==> config.mk <==
export PLATFORM = asap7
export DESIGN_NAME = mod_multiplicador_sec
export DESIGN_NICKNAME = d
export VERILOG_FILES = /design/src/rtl/mod_multiplicador_sec.sv
export SDC_FILE = /design/constraint.sdc
export NUM_CORES = 1
export LEC_CHECK = 0
export ABC_AREA = 1
export BUFFER_PORTS_ARGS = -buffer_cell BUFx3_ASAP7_75t_R
export CAP_MARGIN = 20
export CORE_MARGIN = 2
export CORE_UTILIZATION = 60
export CORNER = BC
export DETAILED_ROUTE_END_ITERATION = 8
export GPL_TIMING_DRIVEN = 0
export PLACE_DENSITY = 0.81
export SLEW_MARGIN = 20
export SYNTH_ARGS = -nofsm -noshare
export SYNTH_HDL_FRONTEND = slang
export SYNTH_SLANG_ARGS = --single-unit
==> constraint.sdc <==
# times in ps, capacitances in fF
create_clock -name CLK -period 335 [get_ports CLK]
set_input_delay 0 -clock CLK [delete_from_list [all_inputs] [get_ports CLK]]
set_output_delay 0 -clock CLK [all_outputs]
set_load 3 [all_outputs]
==> src/rtl/mod_multiplicador_sec.sv <==
// mod_multiplicador_sec: sequential signed shift-add multiplier, WIDTH-bit result with overflow flag.
// Optional macro MULT_SAT_EN saturates M on overflow instead of wrapping.
`default_nettype none

module mod_multiplicador_sec #(
    parameter int WIDTH = 6
) (
    input  logic             CLK,
    input  logic             RST,
    input  logic             START,
    input  logic [WIDTH-1:0] A,
    input  logic [WIDTH-1:0] B,
    output logic [WIDTH-1:0] M,
    output logic             OF_MUL,
    output logic             BUSY,
    output logic             VALID
);

    localparam int CW = $clog2(WIDTH);

    typedef enum logic [1:0] {
        IDLE = 2'd0,
        CALC = 2'd1,
        DONE = 2'd2
    } state_t;

    state_t               state, state_nx;
    logic [2*WIDTH-1:0]   acc, mcand, acc_nx, prod;
    logic [WIDTH-1:0]     mplier, abs_a, abs_b, res;
    logic [CW-1:0]        cnt;
    logic                 sgn, accept, last, ovf;

    assign abs_a  = A[WIDTH-1] ? (~A + 1'b1) : A;
    assign abs_b  = B[WIDTH-1] ? (~B + 1'b1) : B;
    assign accept = START && (state != CALC);
    assign last   = (cnt == '0);
    assign BUSY   = (state == CALC);
    assign VALID  = (state == DONE);

    // Final iteration is folded into the result so M lands on the last CALC edge.
    assign acc_nx = acc + (mplier[0] ? mcand : '0);
    assign prod   = sgn ? (~acc_nx + 1'b1) : acc_nx;
    assign ovf    = !((&prod[2*WIDTH-1:WIDTH-1]) || !(|prod[2*WIDTH-1:WIDTH-1]));

`ifdef MULT_SAT_EN
    assign res = ovf ? (sgn ? {1'b1, {(WIDTH-1){1'b0}}} : {1'b0, {(WIDTH-1){1'b1}}})
                     : prod[WIDTH-1:0];
`else
    assign res = prod[WIDTH-1:0];
`endif

    always_ff @(posedge CLK) begin
        if (RST) state <= IDLE;
        else     state <= state_nx;
    end

    always_comb begin
        state_nx = state;
        case (state)
            IDLE:    if (START) state_nx = CALC;
            CALC:    if (last)  state_nx = DONE;
            DONE:    state_nx = START ? CALC : IDLE;
            default: state_nx = IDLE;
        endcase
    end

    always_ff @(posedge CLK) begin
        if (RST) begin
            acc    <= '0;
            mcand  <= '0;
            mplier <= '0;
            cnt    <= '0;
            sgn    <= 1'b0;
            M      <= '0;
            OF_MUL <= 1'b0;
        end else if (accept) begin
            acc    <= '0;
            mcand  <= {{WIDTH{1'b0}}, abs_a};
            mplier <= abs_b;
            sgn    <= A[WIDTH-1] ^ B[WIDTH-1];
            cnt    <= CW'(WIDTH - 1);
        end else if (state == CALC) begin
            acc    <= acc_nx;
            mcand  <= mcand << 1;
            mplier <= mplier >> 1;
            cnt    <= cnt - 1'b1;
            if (last) begin
                M      <= res;
                OF_MUL <= ovf;
            end
        end
    end

endmodule

`default_nettype wire

# Word level (Yosys, flattened, before mapping)
# Cells that the tools add are included.
[word_totals]
regBits = 43
latchBits = 0
ram_bits = 0
rom_bits = 0
output_inout_bits = 9
wordCells = 51
memories = 0
[classes]
add_sub_neg = 5
mul = 0
n_div = 0
magnitude_cmp = 0
eq_ne = 5
n_shift = 0
n_mux = 14
n_bitwise = 5
n_reduce_logical = 12
[ops]
columns = ["operator", "n"]
rows = [
  ["6-bit two-way mux", 6],
  ["12-bit two-way mux", 2],
  ["12-bit by 1-bit adder with 12-bit output (second input constant)", 1],
  ["12-bit adder", 1],
  ["6-bit by 1-bit adder with 6-bit output (second input constant)", 2],
  ["12-bit inverter", 1],
  ["6-bit inverter", 2],
  ["7-bit AND reduction", 1],
  ["7-bit OR reduction", 1],
  ["3-bit two-way mux", 2],
  ["2-bit case mux with 3 select lines", 1],
  ["2-bit two-way mux", 2],
  ["2-bit by 1-bit inequality test with 1-bit output (second input constant)", 2],
  ["3-bit zero test", 1],
  ["3-bit AND reduction", 1],
  ["3-bit by 1-bit subtractor with 3-bit output (second input constant)", 1],
  ["2-bit by 1-bit == test with 1-bit output (second input constant)", 1],
  ["2-bit == test (second input constant)", 1],
  ["1-bit zero test", 2],
  ["2-bit zero test", 1],
  ["2-bit inequality test (second input constant)", 1],
  ["2-bit AND reduction", 1],
  ["2-bit nonzero test", 1],
  ["2-bit OR reduction", 1],
  ["other kinds (5)", 5],
]

# Logic depth before layout (Yosys ltp)
# Gate-level depths: netlist (run 1).
[depth]
word_depth = 9
mapped_depth = 17
mapped_depth_nobuf = 16

# Worst setup path after synthesis (run 1)
# OpenSTA, ideal clock, no wires.
[synth_timing]
path_kind = "reg2reg"
startpoint = "reg mplier[0]"
endpoint = "reg OF_MUL"
setup_ps = 15.2
arrival_ps = 281.1
t_required_ps = 319.8
slack_ps = 38.8
stages_incl_launch_ff = 14
synth_period_minus_slack_ps = 296.2
path_cell_list = "DFFHQNx1 > BUFx12f > NOR3x2 > INVx1 > FAx1 > NOR2x1 > NAND2x2 > AOI21x1 > AOI21x1 > XOR2x2 > AOI21x1 > OAI21x1 > NOR3x1 > AOI21x1"
[synth_via]
elab_chain_cells = 9
word_cells_on_any_way = 10
classes_between = "add/sub (2); mux (2); bitwise (1); reduce/logical (5)"
[synth_rtl]
columns = ["element", "line", "rtl"]
rows = [
  ["start, declared", "29", "logic [WIDTH-1:0] mplier, abs_a, abs_b, res;"],
  ["start signal, assigned", "79", "mplier <= abs_b;"],
  ["start signal, assigned", "85", "mplier <= mplier >> 1;"],
  ["12-bit two-way mux (*)", "41", "assign acc_nx = acc + (mplier[0] ? mcand : '0);"],
  ["12-bit adder (*)", "41", ""],
  ["named net acc_nx[1]", "28", "logic [2*WIDTH-1:0] acc, mcand, acc_nx, prod;"],
  ["12-bit inverter (*)", "42", "assign prod = sgn ? (~acc_nx + 1'b1) : acc_nx;"],
  ["12-bit by 1-bit adder with 12-bit output (*)", "42", ""],
  ["12-bit two-way mux (*)", "42", ""],
  ["7-bit OR reduction", "43", "assign ovf = !((&prod[2*WIDTH-1:WIDTH-1]) || !(|prod[2*WIDTH-1:WIDTH-1]));"],
  ["1-bit zero test", "43", ""],
  ["1-bit logical OR (*)", "43", ""],
  ["1-bit zero test (*)", "43", ""],
  ["end signal, assigned", "89", "OF_MUL <= ovf;"],
  ["end, declared", "14", "output logic OF_MUL,"],
]
# The timed path passes the listed nets; every way through them passes the cells marked *.
# A chain may end at the register's enable or synchronous reset.

# Worst setup path in the final report (run 1)
# Same ends and word-level chain as after synthesis.

==> flow_summary.html, run 1 <==
<table>
<tr><th>Metric</th><th>Value</th></tr>
<tr><th colspan="2">STA</th></tr>
<tr><td>Crit path time final</td><td>roughly 310 ps</td></tr>
<tr><td>Final setup skew</td><td>around 4 ps</td></tr>
<tr><td>Final-report hold violation count</td><td>0</td></tr>
<tr><td>Total negative setup slack</td><td>0 ps</td></tr>
<tr><td>Transition time at the pin with the least slew margin</td><td>61.9 ps</td></tr>
<tr><td>Setup-failing EPs final</td><td>0</td></tr>
<tr><td>Max-Slew Margin vs Limit</td><td>0.806</td></tr>
<tr><td>Final worst path period share</td><td>0.938</td></tr>
<tr><td>Final slew viol count</td><td>0</td></tr>
<tr><td>Setup repair after global routing missed its margin</td><td>false</td></tr>
<tr><td>FMAX</td><td>3.18 GHz</td></tr>
<tr><th colspan="2">Global route</th></tr>
<tr><td>Overall Global Routing Usage</td><td>0.0665</td></tr>
<tr><td>Largest net degree at the start of global routing</td><td>15</td></tr>
<tr><td>First-pass GRT wire length</td><td>approximately 1.6 mm</td></tr>
<tr><td>Remaining global-route overflow</td><td>0</td></tr>
<tr><td>Number of global-route vias before repair</td><td>about 3500</td></tr>
<tr><th colspan="2">Critical path</th></tr>
<tr><td>Arr. time, crit path</td><td>347 ps</td></tr>
<tr><td>Most frequent cell on the critical path</td><td>AOI21x1_ASAP7_75t_R</td></tr>
<tr><td>Path type of the worst setup path</td><td>reg -&gt; reg</td></tr>
<tr><td>Startpoint kind of the worst setup timing path</td><td>register</td></tr>
<tr><td>Critical Path Fanout Max</td><td>7</td></tr>
<tr><td>CP endpoint kind</td><td>register</td></tr>
<tr><td>CP peak stage delay</td><td>~53 ps</td></tr>
<tr><td>Critical Path RT</td><td>368 ps</td></tr>
<tr><td>Max stage delay cell, worst path</td><td>FAx1_ASAP7_75t_R</td></tr>
<tr><td>Cell-by-cell listing of the critical path</td><td>BUFx12f &gt; NOR3x2 &gt; INVx1 &gt; FAx1 &gt; NOR2x1 &gt; NAND2x2 &gt; AOI21x1 &gt; AOI21x1 &gt; XOR2x2 &gt; AOI21x1 &gt; OAI21x1 &gt; NOR3x1 &gt; AOI21x1</td></tr>
<tr><th colspan="2">Clock tree</th></tr>
<tr><td># clock sinks</td><td>43</td></tr>
<tr><td>Clock root buffer</td><td>BUFx2_ASAP7_75t_R</td></tr>
<tr><td>Max clock buf depth</td><td>2</td></tr>
<tr><td>CTS clk-pin slew, worst paths</td><td>between 30 and 40 ps</td></tr>
<tr><td>Number of H-tree levels</td><td>2</td></tr>
<tr><td>Setup repair bufs after CTS</td><td>0</td></tr>
<tr><td>Clock Latency Late Sink</td><td>42 ps</td></tr>
<tr><td>CTS tree</td><td>done</td></tr>
<tr><td>Num CTS Buffers</td><td>5</td></tr>
<tr><th colspan="2">Floorplanning</th></tr>
<tr><td>Rows</td><td>33</td></tr>
<tr><td>Vertical die dimension</td><td>13.1 um</td></tr>
<tr><td>Die Footprint</td><td>172 sq um</td></tr>
<tr><td>Number of I/O pins</td><td>24</td></tr>
<tr><td>Area of the core</td><td>approximately 80 sq um</td></tr>
<tr><td>Floorplan die width</td><td>between 10 and 15 um</td></tr>
<tr><td>Initial standard-cell utilization of the core</td><td>0.621</td></tr>
<tr><th colspan="2">Finish</th></tr>
<tr><td>Antenna diode count</td><td>0</td></tr>
<tr><td>Number of nets in the final layout</td><td>roughly 500</td></tr>
<tr><td>Fraction of final layout cells sized beyond drive strength 1</td><td>0.372</td></tr>
<tr><td>Design Area, Final</td><td>around 56 sq um</td></tr>
<tr><td>Post-synthesis to final-layout area growth</td><td>12.6%</td></tr>
<tr><th colspan="2">Yosys</th></tr>
<tr><td>Number of warnings printed during yosys synthesis</td><td>1</td></tr>
<tr><td>Synthesized flop and latch total</td><td>43</td></tr>
<tr><td>Post-Synthesis Cells</td><td>430</td></tr>
<tr><td>Primary flip-flop cell chosen by synthesis mapping</td><td>DFFHQNx1_ASAP7_75t_R</td></tr>
<tr><td>Syn_nets</td><td>roughly 450</td></tr>
<tr><td>Cell taking the most area after synthesis</td><td>DFFHQNx1_ASAP7_75t_R</td></tr>
<tr><td>FFs w/ async S/R, synth</td><td>0</td></tr>
<tr><td>Cell with the most instances after synthesis</td><td>INVx1_ASAP7_75t_R</td></tr>
<tr><td>Commonest cells post-synth</td><td>INVx1_ASAP7_75t_R, DFFHQNx1_ASAP7_75t_R, NOR2x1_ASAP7_75t_R</td></tr>
<tr><td>Syn Std Cell Area</td><td>around 50 sq um</td></tr>
<tr><td>Mean instance size in the synthesized netlist</td><td>0.116 sq um</td></tr>
<tr><td>Share of the yosys chip area belonging to registers</td><td>0.251</td></tr>
<tr><td>Synth area leaders</td><td>DFFHQNx1_ASAP7_75t_R, OA21x2_ASAP7_75t_R, AOI21x1_ASAP7_75t_R</td></tr>
<tr><td>Top-area cell type share of the netlist area</td><td>0.251</td></tr>
<tr><td>Post-synthesis cell type count</td><td>31</td></tr>
<tr><th colspan="2">Detailed routing</th></tr>
<tr><td>Number of design-rule violations left by the first detailed-router iteration</td><td>between 80 and 90</td></tr>
<tr><td>DR pass1 iterations</td><td>3</td></tr>
<tr><td>Vias per cell</td><td>around 6.5</td></tr>
<tr><td>Number of remaining DRC errors</td><td>0</td></tr>
<tr><td>Remaining antenna violation count after routing</td><td>0</td></tr>
<tr><td>Wire length after detailed routing</td><td>928 um</td></tr>
<tr><td>Vias</td><td>approximately 3600</td></tr>
<tr><td>Routed length per placed instance</td><td>about 1.7 um</td></tr>
<tr><th colspan="2">Min path</th></tr>
<tr><td>Min-Delay Path Class</td><td>in -&gt; reg</td></tr>
<tr><th colspan="2">Run status</th></tr>
<tr><td>Outcome</td><td>finished clean</td></tr>
<tr><th colspan="2">Place</th></tr>
<tr><td>Port Buffers</td><td>22</td></tr>
<tr><td>Placer's final routability congestion estimate</td><td>0.566</td></tr>
<tr><td>Half-perimeter wire length of the detailed placement result</td><td>approximately 750 um</td></tr>
<tr><td>Total cell area at the placement stage</td><td>between 50 and 60 sq um</td></tr>
<tr><th colspan="2">Flow run</th></tr>
<tr><td>MaxCap Viol Count</td><td>0</td></tr>
<tr><th colspan="2">Pwr</th></tr>
<tr><td>Total leakage power</td><td>roughly 37 nW</td></tr>
<tr><td>Maximum ir drop on the vdd rail</td><td>roughly 2800 uV</td></tr>
<tr><td>Total power per unit cell area</td><td>~8600 nW/um^2</td></tr>
</table>
per-stage QoR:
stage                     utilization  total power [mW]  setup WS (ps)  cells  hold WS (ps)
final                           0.699             0.484           20.8    550          1.69
after CTS                       0.699             0.485           22.2    550        0.0852
after floorplan                     -             0.357           38.8    430         -5.27
after global routing            0.699             0.498           5.31    550         0.885
after detailed placement        0.669             0.381           22.4    518          12.8
after global placement          0.669             0.379           23.8    518          12.8
state kept, by name (all words and copies together), names as in the netlist:
signal,cells
M,6
OF_MUL,1
acc,12
cnt,3
mcand,12
mplier,6
sgn,1
state,2
worst paths after layout:
path	slack [ps]	endpoint	start	depth (start not counted)
hold / removal	2	mcand[3]	A[3]	5
setup / recovery	21	OF_MUL	mplier[0]	13
hold reg to reg	48	OF_MUL	OF_MUL	2
setup reg to reg	21	OF_MUL	mplier[0]	13
layer usage:
| metal | vias to the layer above | wire, um | global-route usage |
|---|---|---|---|
| M7 | - | 0 | 0 |
| M6 | 0 | 0 | 0 |
| M5 | 0 | 22 | 0.0168 |
| M4 | 20 | 63 | 0.0128 |
| M3 | 137 | 494 | 0.153 |
| M2 | 1942 | 347 | 0.135 |
| M1 | 1503 | - | - |
logic make-up after synthesis:
kind of cell             share of synthesized area
AO/OA/AOI/OAI                                0.315
AND/OR/NAND/NOR                              0.259
XOR/XNOR                                    0.0707
adder cells (fa/ha/maj)                    0.00409
buffers and inverters                        0.100
flip-flops                                   0.251
final cells by class:
cell class	count	area, sq um
clock inverter	2	0.190
buffer	14	1.40
fill	430	24.2
clock buffer	6	0.481
timing repair buffer	46	3.67
multi-input combinational	294	32.4
sequential	43	12.5
tap	66	1.92
inverter	79	3.60
power breakdown:
part           leakage (nW)  internal [mW]  total (mW)  switching [mW]
Clock                 0.451         0.0325       0.104          0.0710
Combinational          29.2         0.0718       0.163          0.0909
Sequential             7.03          0.208       0.218         0.00926
Total                  36.7          0.313       0.484           0.171
worst max-delay path: cells and delay by family (launching register included):
family | cells | cell delay (ps)
adder cells (fa/ha/maj) | 1 | 53
AND/OR/NAND/NOR | 4 | 71
AO/OA/AOI/OAI | 5 | 63
XOR/XNOR | 1 | 33
flip-flops | 1 | 48
buffers and inverters | 2 | 35
cell usage in the layout (no fill, tap or decap), types with 12 or more instances in the layout:
cell / synthesis / routed
NOR2x1_ASAP7_75t_R: 41 / 41
AND2x2_ASAP7_75t_R: 15 / 15
AO21x1_ASAP7_75t_R: 28 / 28
AND3x1_ASAP7_75t_R: 12 / 12
DFFHQNx1_ASAP7_75t_R: 43 / 43
AOI21x1_ASAP7_75t_R: 32 / 32
BUFx3_ASAP7_75t_R: 0 / 22
OAI21x1_ASAP7_75t_R: 24 / 24
NAND2x1_ASAP7_75t_R: 28 / 28
XOR2x2_ASAP7_75t_R: 19 / 19
INVx1_ASAP7_75t_R: 72 / 72
OA21x2_ASAP7_75t_R: 40 / 40
BUFx2_ASAP7_75t_R: 12 / 41
what timing repair did:
action / in CTS / in global routing
gates resized for setup: 0 / 0
endpoints found under the hold margin: 17 / 0
endpoints found under the setup margin: 0 / 0
hold buffers: 24 / 0
Power figures use the tool's default switching activity.
==> inputs of run 2 (changes only) <==
--- a/config.mk
+++ b/config.mk
@@ -10,9 +10,9 @@
 export CAP_MARGIN = 20
 export CORE_MARGIN = 2
-export CORE_UTILIZATION = 60
+export CORE_UTILIZATION = 47
 export CORNER = BC
 export DETAILED_ROUTE_END_ITERATION = 8
 export GPL_TIMING_DRIVEN = 0
-export PLACE_DENSITY = 0.81
+export PLACE_DENSITY = 0.66
 export SLEW_MARGIN = 20
 export SYNTH_ARGS = -nofsm -noshare
==> constraint.sdc (replaced) <==
# times in ps, capacitances in fF
create_clock -name CLK -period 335 [get_ports CLK]
set_input_delay 50.25 -clock CLK [delete_from_list [all_inputs] [get_ports CLK]]
set_output_delay 50.25 -clock CLK [all_outputs]
set_load 3 [all_outputs]
==> run 2 against run 1 <==
  * Flip-flop and latch count is the same
  * Sequential share of layout area grew 0.47 points
  * Clock-buffer cell count grew 1
  * Core utilization shrank 16 points
  * Global-route usage shrank 1.0 points
  * Critical endpoint unchanged
==> flow_summary.html, run 2 (synthesis results as in run 1) <==
<table>
<tr><th>Metric</th><th>Value</th></tr>
<tr><th colspan="2">Clock tree</th></tr>
<tr><td>Clock root buffer</td><td>BUFx2_ASAP7_75t_R</td></tr>
<tr><td>Clock Latency Late Sink</td><td>about 44 ps</td></tr>
<tr><td>Gates resized, CTS repair</td><td>0</td></tr>
<tr><td>Num CTS Buffers</td><td>5</td></tr>
<tr><td>Number of H-tree levels</td><td>2</td></tr>
<tr><td># clock sinks</td><td>43</td></tr>
<tr><td>Max clock buf depth</td><td>2</td></tr>
<tr><td>Hold-fix buffers at CTS</td><td>0</td></tr>
<tr><td>Setup repair bufs after CTS</td><td>0</td></tr>
<tr><td>CTS clk-pin slew, worst paths</td><td>about 31 ps</td></tr>
<tr><td>CTS tree</td><td>done</td></tr>
<tr><th colspan="2">Finish</th></tr>
<tr><td>Fraction of final layout cells sized beyond drive strength 1</td><td>0.339</td></tr>
<tr><td>Fill cell instance count of the final layout</td><td>571</td></tr>
<tr><td>Number of nets in the final layout</td><td>roughly 480</td></tr>
<tr><td>Antenna diode count</td><td>0</td></tr>
<tr><td>Top flop regs</td><td>acc (12), mcand (12)</td></tr>
<tr><td>Design Area, Final</td><td>roughly 55 sq um</td></tr>
<tr><td>Highest-count cells in the layout ignoring fill and taps</td><td>INVx1_ASAP7_75t_R, DFFHQNx1_ASAP7_75t_R, NOR2x1_ASAP7_75t_R, OA21x2_ASAP7_75t_R, AOI21x1_ASAP7_75t_R</td></tr>
<tr><td>Post-synthesis to final-layout area growth</td><td>10.3%</td></tr>
<tr><td>Most common cell after layout, fill and taps aside</td><td>INVx1_ASAP7_75t_R</td></tr>
<tr><th colspan="2">Place</th></tr>
<tr><td>Port Buffers</td><td>22</td></tr>
<tr><td>Placer's final routability congestion estimate</td><td>~0.56</td></tr>
<tr><td>Half-perimeter wire length of the detailed placement result</td><td>roughly 770 um</td></tr>
<tr><td>Placement-stage worst setup slack</td><td>slightly below 20 ps</td></tr>
<tr><td>Total cell area at the placement stage</td><td>between 50 and 60 sq um</td></tr>
<tr><th colspan="2">Floorplanning</th></tr>
<tr><td>Rows</td><td>37</td></tr>
<tr><td>Number of I/O pins</td><td>24</td></tr>
<tr><td>Die Footprint</td><td>~200 sq um</td></tr>
<tr><td>Area of the core</td><td>between 100 and 150 sq um</td></tr>
<tr><td>Initial standard-cell utilization of the core</td><td>0.489</td></tr>
<tr><td>Vertical die dimension</td><td>roughly 14 um</td></tr>
<tr><td>Floorplan die width</td><td>around 14 um</td></tr>
<tr><th colspan="2">Critical path</th></tr>
<tr><td>Startpoint kind of the worst setup timing path</td><td>register</td></tr>
<tr><td>Arr. time, crit path</td><td>352 ps</td></tr>
<tr><td>CP peak stage delay</td><td>55 ps</td></tr>
<tr><td>Critical Path Fanout Max</td><td>7</td></tr>
<tr><td>Top Family by Delay on Critical Path</td><td>simple AND/OR/NAND/NOR gates</td></tr>
<tr><td>Max stage delay cell, worst path</td><td>FAx1_ASAP7_75t_R</td></tr>
<tr><td>CP endpoint kind</td><td>register</td></tr>
<tr><td>Critical Path RT</td><td>~370 ps</td></tr>
<tr><td>Cell-by-cell listing of the critical path</td><td>BUFx12f &gt; NOR3x2 &gt; INVx1 &gt; FAx1 &gt; NOR2x1 &gt; NAND2x2 &gt; INVx2 &gt; OAI21x1 &gt; OAI21x1 &gt; NAND2x1 &gt; AOI21x1 &gt; AOI211x1 &gt; NOR3x1 &gt; AOI21x1</td></tr>
<tr><td>Path type of the worst setup path</td><td>reg -&gt; reg</td></tr>
<tr><td>Critical path buffer and inverter count</td><td>3</td></tr>
<tr><th colspan="2">Detailed routing</th></tr>
<tr><td>Vias</td><td>approximately 3400</td></tr>
<tr><td>Routed length per placed instance</td><td>approximately 1.7 um</td></tr>
<tr><td>Wire length on M4</td><td>approximately 53 um</td></tr>
<tr><td>Wire length after detailed routing</td><td>a little over 900 um</td></tr>
<tr><td>Vias per cell</td><td>6.41</td></tr>
<tr><td>Number of remaining DRC errors</td><td>0</td></tr>
<tr><td>Routed wl M3</td><td>approximately 470 um</td></tr>
<tr><td>M2 Routed Length</td><td>around 390 um</td></tr>
<tr><td>Number of design-rule violations left by the first detailed-router iteration</td><td>between 60 and 70</td></tr>
<tr><td>Top Layer Used</td><td>M5</td></tr>
<tr><td>Remaining antenna violation count after routing</td><td>0</td></tr>
<tr><td>DR pass1 iterations</td><td>3</td></tr>
<tr><th colspan="2">STA</th></tr>
<tr><td>Crit path time final</td><td>319 ps</td></tr>
<tr><td>Max-Slew Margin vs Limit</td><td>0.799</td></tr>
<tr><td>Setup repair after global routing missed its margin</td><td>false</td></tr>
<tr><td>WHS</td><td>about 17 ps</td></tr>
<tr><td>Final worst path period share</td><td>0.953</td></tr>
<tr><td>Setup-failing EPs final</td><td>0</td></tr>
<tr><td>Total negative setup slack</td><td>0 ps</td></tr>
<tr><td>FMAX</td><td>between 3 and 4 GHz</td></tr>
<tr><td>Final setup skew</td><td>between 5 and 6 ps</td></tr>
<tr><td>Worst setup margin</td><td>about 16 ps</td></tr>
<tr><td>Final slew viol count</td><td>0</td></tr>
<tr><td>Transition time at the pin with the least slew margin</td><td>approximately 64 ps</td></tr>
<tr><td>Final-report hold violation count</td><td>0</td></tr>
<tr><th colspan="2">Flow run</th></tr>
<tr><td>MaxCap Viol Count</td><td>0</td></tr>
<tr><th colspan="2">Global route</th></tr>
<tr><td>First-pass GRT wire length</td><td>between 1.5 and 2 mm</td></tr>
<tr><td>Largest net degree at the start of global routing</td><td>15</td></tr>
<tr><td>Remaining global-route overflow</td><td>0</td></tr>
<tr><td>Overall Global Routing Usage</td><td>0.0561</td></tr>
<tr><td>Number of global-route vias before repair</td><td>3220</td></tr>
<tr><th colspan="2">Pwr</th></tr>
<tr><td>Total leakage power</td><td>35.8 nW</td></tr>
<tr><td>Maximum ir drop on the vdd rail</td><td>between 2000 and 3000 uV</td></tr>
<tr><td>Total power per unit cell area</td><td>roughly 9000 nW/um^2</td></tr>
<tr><th colspan="2">Min path</th></tr>
<tr><td>Min-Delay Path Class</td><td>in -&gt; reg</td></tr>
<tr><th colspan="2">Run status</th></tr>
<tr><td>Outcome</td><td>finished clean</td></tr>
</table>
==> run 2: worst paths after layout <==
kind                                start  endpoint  slack [ps]  depth (start not counted)
worst min register to register     cnt[2]    cnt[2]          47                          2
worst min-delay path                  RST    cnt[2]          17                          2
worst max register to register  mplier[0]    OF_MUL          16                         14
worst max-delay path            mplier[0]    OF_MUL          16                         14
==> run 2: where the power goes <==
part	total (mW)	switching, mW	internal (mW)	leakage, nW
clock network	0.121	0.0704	0.0510	0.627
logic	0.155	0.0887	0.0668	28.1
registers	0.218	0.00917	0.208	7.03
total	0.495	0.168	0.326	35.8
==> run 2: cell type report <==
type | instances | area, sq um | area share
Buffer | 14 | 1.40 | 0.0254
Tap cell | 74 | 2.16 | 0.0392
Inverter | 79 | 3.60 | 0.0655
Timing Repair Buffer | 22 | 1.92 | 0.0350
Clock inverter | 1 | 0.321 | 0.00583
Sequential cell | 43 | 12.5 | 0.228
Multi-Input combinational cell | 294 | 32.4 | 0.588
Clock buffer | 7 | 0.714 | 0.0130
==> run 2: through the flow <==
stage | cells | total power, mW | util
2_1_floorplan | 430 | 0.357 | -
3_3_place_gp | 526 | 0.380 | 0.529
3_5_place_dp | 526 | 0.381 | 0.529
4_1_cts | 534 | 0.497 | 0.540
5_1_grt | 534 | 0.510 | 0.540
6_report | 534 | 0.495 | 0.540
==> run 2: metal layers <==
metal / up-vias / GRT usage
M4: 16 / 0.0136
M6: 0 / 0
M1: 1454 / -
M7: - / 0
M2: 1854 / 0.123
M5: 0 / 0.0149
M3: 101 / 0.118
==> inputs of run 3 (changes only) <==
- PLACE_DENSITY: 0.66 -> 0.76
==> run 3 against run 2 <==
  * Worst hold slack about the same
  * Register-to-register slack improved by 2 ps
  * Combinational power about the same
  * Global-route usage decreased by 0.067 points
  * Cell area decreased by 0.32%
  * Critical endpoint unchanged
  * Largest power group unchanged
==> flow_summary.html, run 3 (synthesis results as in run 1) <==
<table>
<tr><th>Metric</th><th>Value</th></tr>
<tr><th colspan="2">Detailed routing</th></tr>
<tr><td>Vias per cell</td><td>6.57</td></tr>
<tr><td>Vias</td><td>between 3000 and 4000</td></tr>
<tr><td>Routed length per placed instance</td><td>approximately 1.7 um</td></tr>
<tr><td>Number of remaining DRC errors</td><td>0</td></tr>
<tr><td>Wire length after detailed routing</td><td>around 920 um</td></tr>
<tr><td>DR pass1 iterations</td><td>4</td></tr>
<tr><td>Number of design-rule violations left by the first detailed-router iteration</td><td>53</td></tr>
<tr><td>Remaining antenna violation count after routing</td><td>0</td></tr>
<tr><th colspan="2">STA</th></tr>
<tr><td>Final setup skew</td><td>about 4.4 ps</td></tr>
<tr><td>Final worst path period share</td><td>0.948</td></tr>
<tr><td>Setup repair after global routing missed its margin</td><td>false</td></tr>
<tr><td>FMAX</td><td>3.15 GHz</td></tr>
<tr><td>Total negative setup slack</td><td>0 ps</td></tr>
<tr><td>Final-report hold violation count</td><td>0</td></tr>
<tr><td>Final slew viol count</td><td>0</td></tr>
<tr><td>Setup-failing EPs final</td><td>0</td></tr>
<tr><td>Worst setup margin</td><td>17.5 ps</td></tr>
<tr><td>Max-Slew Margin vs Limit</td><td>0.793</td></tr>
<tr><td>Crit path time final</td><td>between 300 and 400 ps</td></tr>
<tr><td>Transition time at the pin with the least slew margin</td><td>~66 ps</td></tr>
<tr><th colspan="2">Finish</th></tr>
<tr><td>Most common cell after layout, fill and taps aside</td><td>INVx1_ASAP7_75t_R</td></tr>
<tr><td>Post-synthesis to final-layout area growth</td><td>9.91%</td></tr>
<tr><td>Fill cell instance count of the final layout</td><td>540</td></tr>
<tr><td>Fraction of final layout cells sized beyond drive strength 1</td><td>0.339</td></tr>
<tr><td>Number of nets in the final layout</td><td>around 480</td></tr>
<tr><td>Top flop regs</td><td>acc (12), mcand (12)</td></tr>
<tr><td>Core Util, Final</td><td>0.538</td></tr>
<tr><td>Antenna diode count</td><td>0</td></tr>
<tr><td>Highest-count cells in the layout ignoring fill and taps</td><td>INVx1_ASAP7_75t_R, DFFHQNx1_ASAP7_75t_R, NOR2x1_ASAP7_75t_R, OA21x2_ASAP7_75t_R, AOI21x1_ASAP7_75t_R</td></tr>
<tr><th colspan="2">Critical path</th></tr>
<tr><td>Arr. time, crit path</td><td>approximately 350 ps</td></tr>
<tr><td>Critical path buffer and inverter count</td><td>3</td></tr>
<tr><td>Start point of the critical path</td><td>mplier[0]</td></tr>
<tr><td>Path type of the worst setup path</td><td>reg -&gt; reg</td></tr>
<tr><td>CP endpoint kind</td><td>register</td></tr>
<tr><td>Startpoint kind of the worst setup timing path</td><td>register</td></tr>
<tr><td>Top Family by Delay on Critical Path</td><td>simple AND/OR/NAND/NOR gates</td></tr>
<tr><td>Reg-to-reg critical path startpoint</td><td>mplier[0]</td></tr>
<tr><td>Critical Path Fanout Max</td><td>7</td></tr>
<tr><td>Critical Path RT</td><td>368 ps</td></tr>
<tr><td>CP peak stage delay</td><td>between 50 and 60 ps</td></tr>
<tr><td>Cell-by-cell listing of the critical path</td><td>BUFx12f &gt; NOR3x2 &gt; INVx1 &gt; FAx1 &gt; NOR2x1 &gt; NAND2x2 &gt; INVx2 &gt; OAI21x1 &gt; OAI21x1 &gt; NAND2x1 &gt; AOI21x1 &gt; AOI211x1 &gt; NOR3x1 &gt; AOI21x1</td></tr>
<tr><td>Max stage delay cell, worst path</td><td>FAx1_ASAP7_75t_R</td></tr>
<tr><th colspan="2">Floorplanning</th></tr>
<tr><td>Floorplan die width</td><td>~14 um</td></tr>
<tr><td>Vertical die dimension</td><td>14.3 um</td></tr>
<tr><td>Rows</td><td>37</td></tr>
<tr><td>Area of the core</td><td>102 sq um</td></tr>
<tr><td>Die Footprint</td><td>around 200 sq um</td></tr>
<tr><td>Initial standard-cell utilization of the core</td><td>0.489</td></tr>
<tr><td>Number of I/O pins</td><td>24</td></tr>
<tr><th colspan="2">Clock tree</th></tr>
<tr><td>Clock root buffer</td><td>BUFx2_ASAP7_75t_R</td></tr>
<tr><td># clock sinks</td><td>43</td></tr>
<tr><td>Number of H-tree levels</td><td>2</td></tr>
<tr><td>Max clock buf depth</td><td>2</td></tr>
<tr><td>CTS clk-pin slew, worst paths</td><td>34 ps</td></tr>
<tr><td>Clock Latency Late Sink</td><td>43 ps</td></tr>
<tr><td>CTS tree</td><td>done</td></tr>
<tr><td>Gates resized, CTS repair</td><td>0</td></tr>
<tr><td>Hold-fix buffers at CTS</td><td>0</td></tr>
<tr><td>Setup repair bufs after CTS</td><td>0</td></tr>
<tr><td>Num CTS Buffers</td><td>5</td></tr>
<tr><th colspan="2">Place</th></tr>
<tr><td>Port Buffers</td><td>22</td></tr>
<tr><td>Placer's final routability congestion estimate</td><td>~0.56</td></tr>
<tr><td>Half-perimeter wire length of the detailed placement result</td><td>approximately 750 um</td></tr>
<tr><td>Placement-stage worst setup slack</td><td>21.3 ps</td></tr>
<tr><th colspan="2">Global route</th></tr>
<tr><td>Overall Global Routing Usage</td><td>0.0554</td></tr>
<tr><td>Largest net degree at the start of global routing</td><td>16</td></tr>
<tr><td>First-pass GRT wire length</td><td>about 1.5 mm</td></tr>
<tr><td>Number of global-route vias before repair</td><td>between 3000 and 4000</td></tr>
<tr><td>Remaining global-route overflow</td><td>0</td></tr>
<tr><th colspan="2">Run status</th></tr>
<tr><td>Outcome</td><td>finished clean</td></tr>
<tr><th colspan="2">Flow run</th></tr>
<tr><td>MaxCap Viol Count</td><td>0</td></tr>
<tr><th colspan="2">Pwr</th></tr>
<tr><td>Total power per unit cell area</td><td>8690 nW/um^2</td></tr>
<tr><td>Maximum ir drop on the vdd rail</td><td>between 2000 and 2500 uV</td></tr>
<tr><td>Total leakage power</td><td>around 36 nW</td></tr>
<tr><th colspan="2">Min path</th></tr>
<tr><td>Min-Delay Path Class</td><td>in -&gt; reg</td></tr>
<tr><td>Hold path startpoint</td><td>RST</td></tr>
</table>
## run 3: changes by cell type in the layout (fill, tap and decap cells not counted)
cell / before / now
BUFx12_ASAP7_75t_R: 1 / 0
BUFx4f_ASAP7_75t_R: 1 / 0
CKINVDCx5p33_ASAP7_75t_R: 1 / 0
CKINVDCx6p67_ASAP7_75t_R: 0 / 1
INVx3_ASAP7_75t_R: 0 / 2
## run 3: report_power, final
group / total, mW / internal, mW / switching, mW
registers: 0.218 / 0.209 / 0.00915
logic: 0.156 / 0.0668 / 0.0892
clock network: 0.103 / 0.0281 / 0.0746
total: 0.476 / 0.303 / 0.173
## run 3: path summary, 6_finish.rpt
path | endpoint | slack, ps | depth (start not counted)
worst min-delay path | cnt[2] | 17 | 2
worst min register to register | cnt[2] | 47 | 2
worst max register to register | OF_MUL | 17 | 14
worst max-delay path | OF_MUL | 17 | 14
## run 3: metrics by stage
| stage | std cells | total power, mW | hold slack, ps | cell area (sq um) |
|---|---|---|---|---|
| floorplan | 430 | 0.357 | 43.5 | 49.9 |
| global route | 534 | 0.492 | 14.4 | 54.8 |
| global placement | 526 | 0.380 | 45.0 | 54.0 |
| finish | 534 | 0.476 | 16.7 | 54.8 |
| CTS | 534 | 0.478 | 15.0 | 54.8 |
| detailed placement | 526 | 0.381 | 45.2 | 54.0 |
## run 3: layer usage
layer / share of wire / global-route usage / vias to the layer above / wire length (um)
M1: - / - / 1455 / -
M2: 0.39 / 0.119 / 1920 / 362
M3: 0.53 / 0.122 / 109 / 482
M4: 0.057 / 0.0114 / 23 / 52
M5: 0.022 / 0.0134 / 0 / 20
M6: 0 / 0 / 0 / 0
M7: 0 / 0 / - / 0
## run 3: area by class of cell
class / count / area, sq um / share of cell area
Tap cell: 74 / 2.16 / 0.0394
Sequential cell: 43 / 12.5 / 0.229
Inverter: 79 / 3.60 / 0.0657
Clock inverter: 3 / 0.496 / 0.00904
Clock buffer: 5 / 0.365 / 0.00665
Buffer: 14 / 1.40 / 0.0255
Timing Repair Buffer: 22 / 1.92 / 0.0351
Multi-Input combinational cell: 294 / 32.4 / 0.590
## run 3: worst register-to-register path, stage by stage (launching register included)
cell and delay [ps]:
DFFHQNx1_ASAP7_75t_R 48, BUFx12f_ASAP7_75t_R 19, NOR3x2_ASAP7_75t_R 13, INVx1_ASAP7_75t_R 16
FAx1_ASAP7_75t_R 54, NOR2x1_ASAP7_75t_R 27, NAND2x2_ASAP7_75t_R 19, INVx2_ASAP7_75t_R 8
OAI21x1_ASAP7_75t_R 10, OAI21x1_ASAP7_75t_R 19, NAND2x1_ASAP7_75t_R 20, AOI21x1_ASAP7_75t_R 13
AOI211x1_ASAP7_75t_R 15, NOR3x1_ASAP7_75t_R 16, AOI21x1_ASAP7_75t_R 10
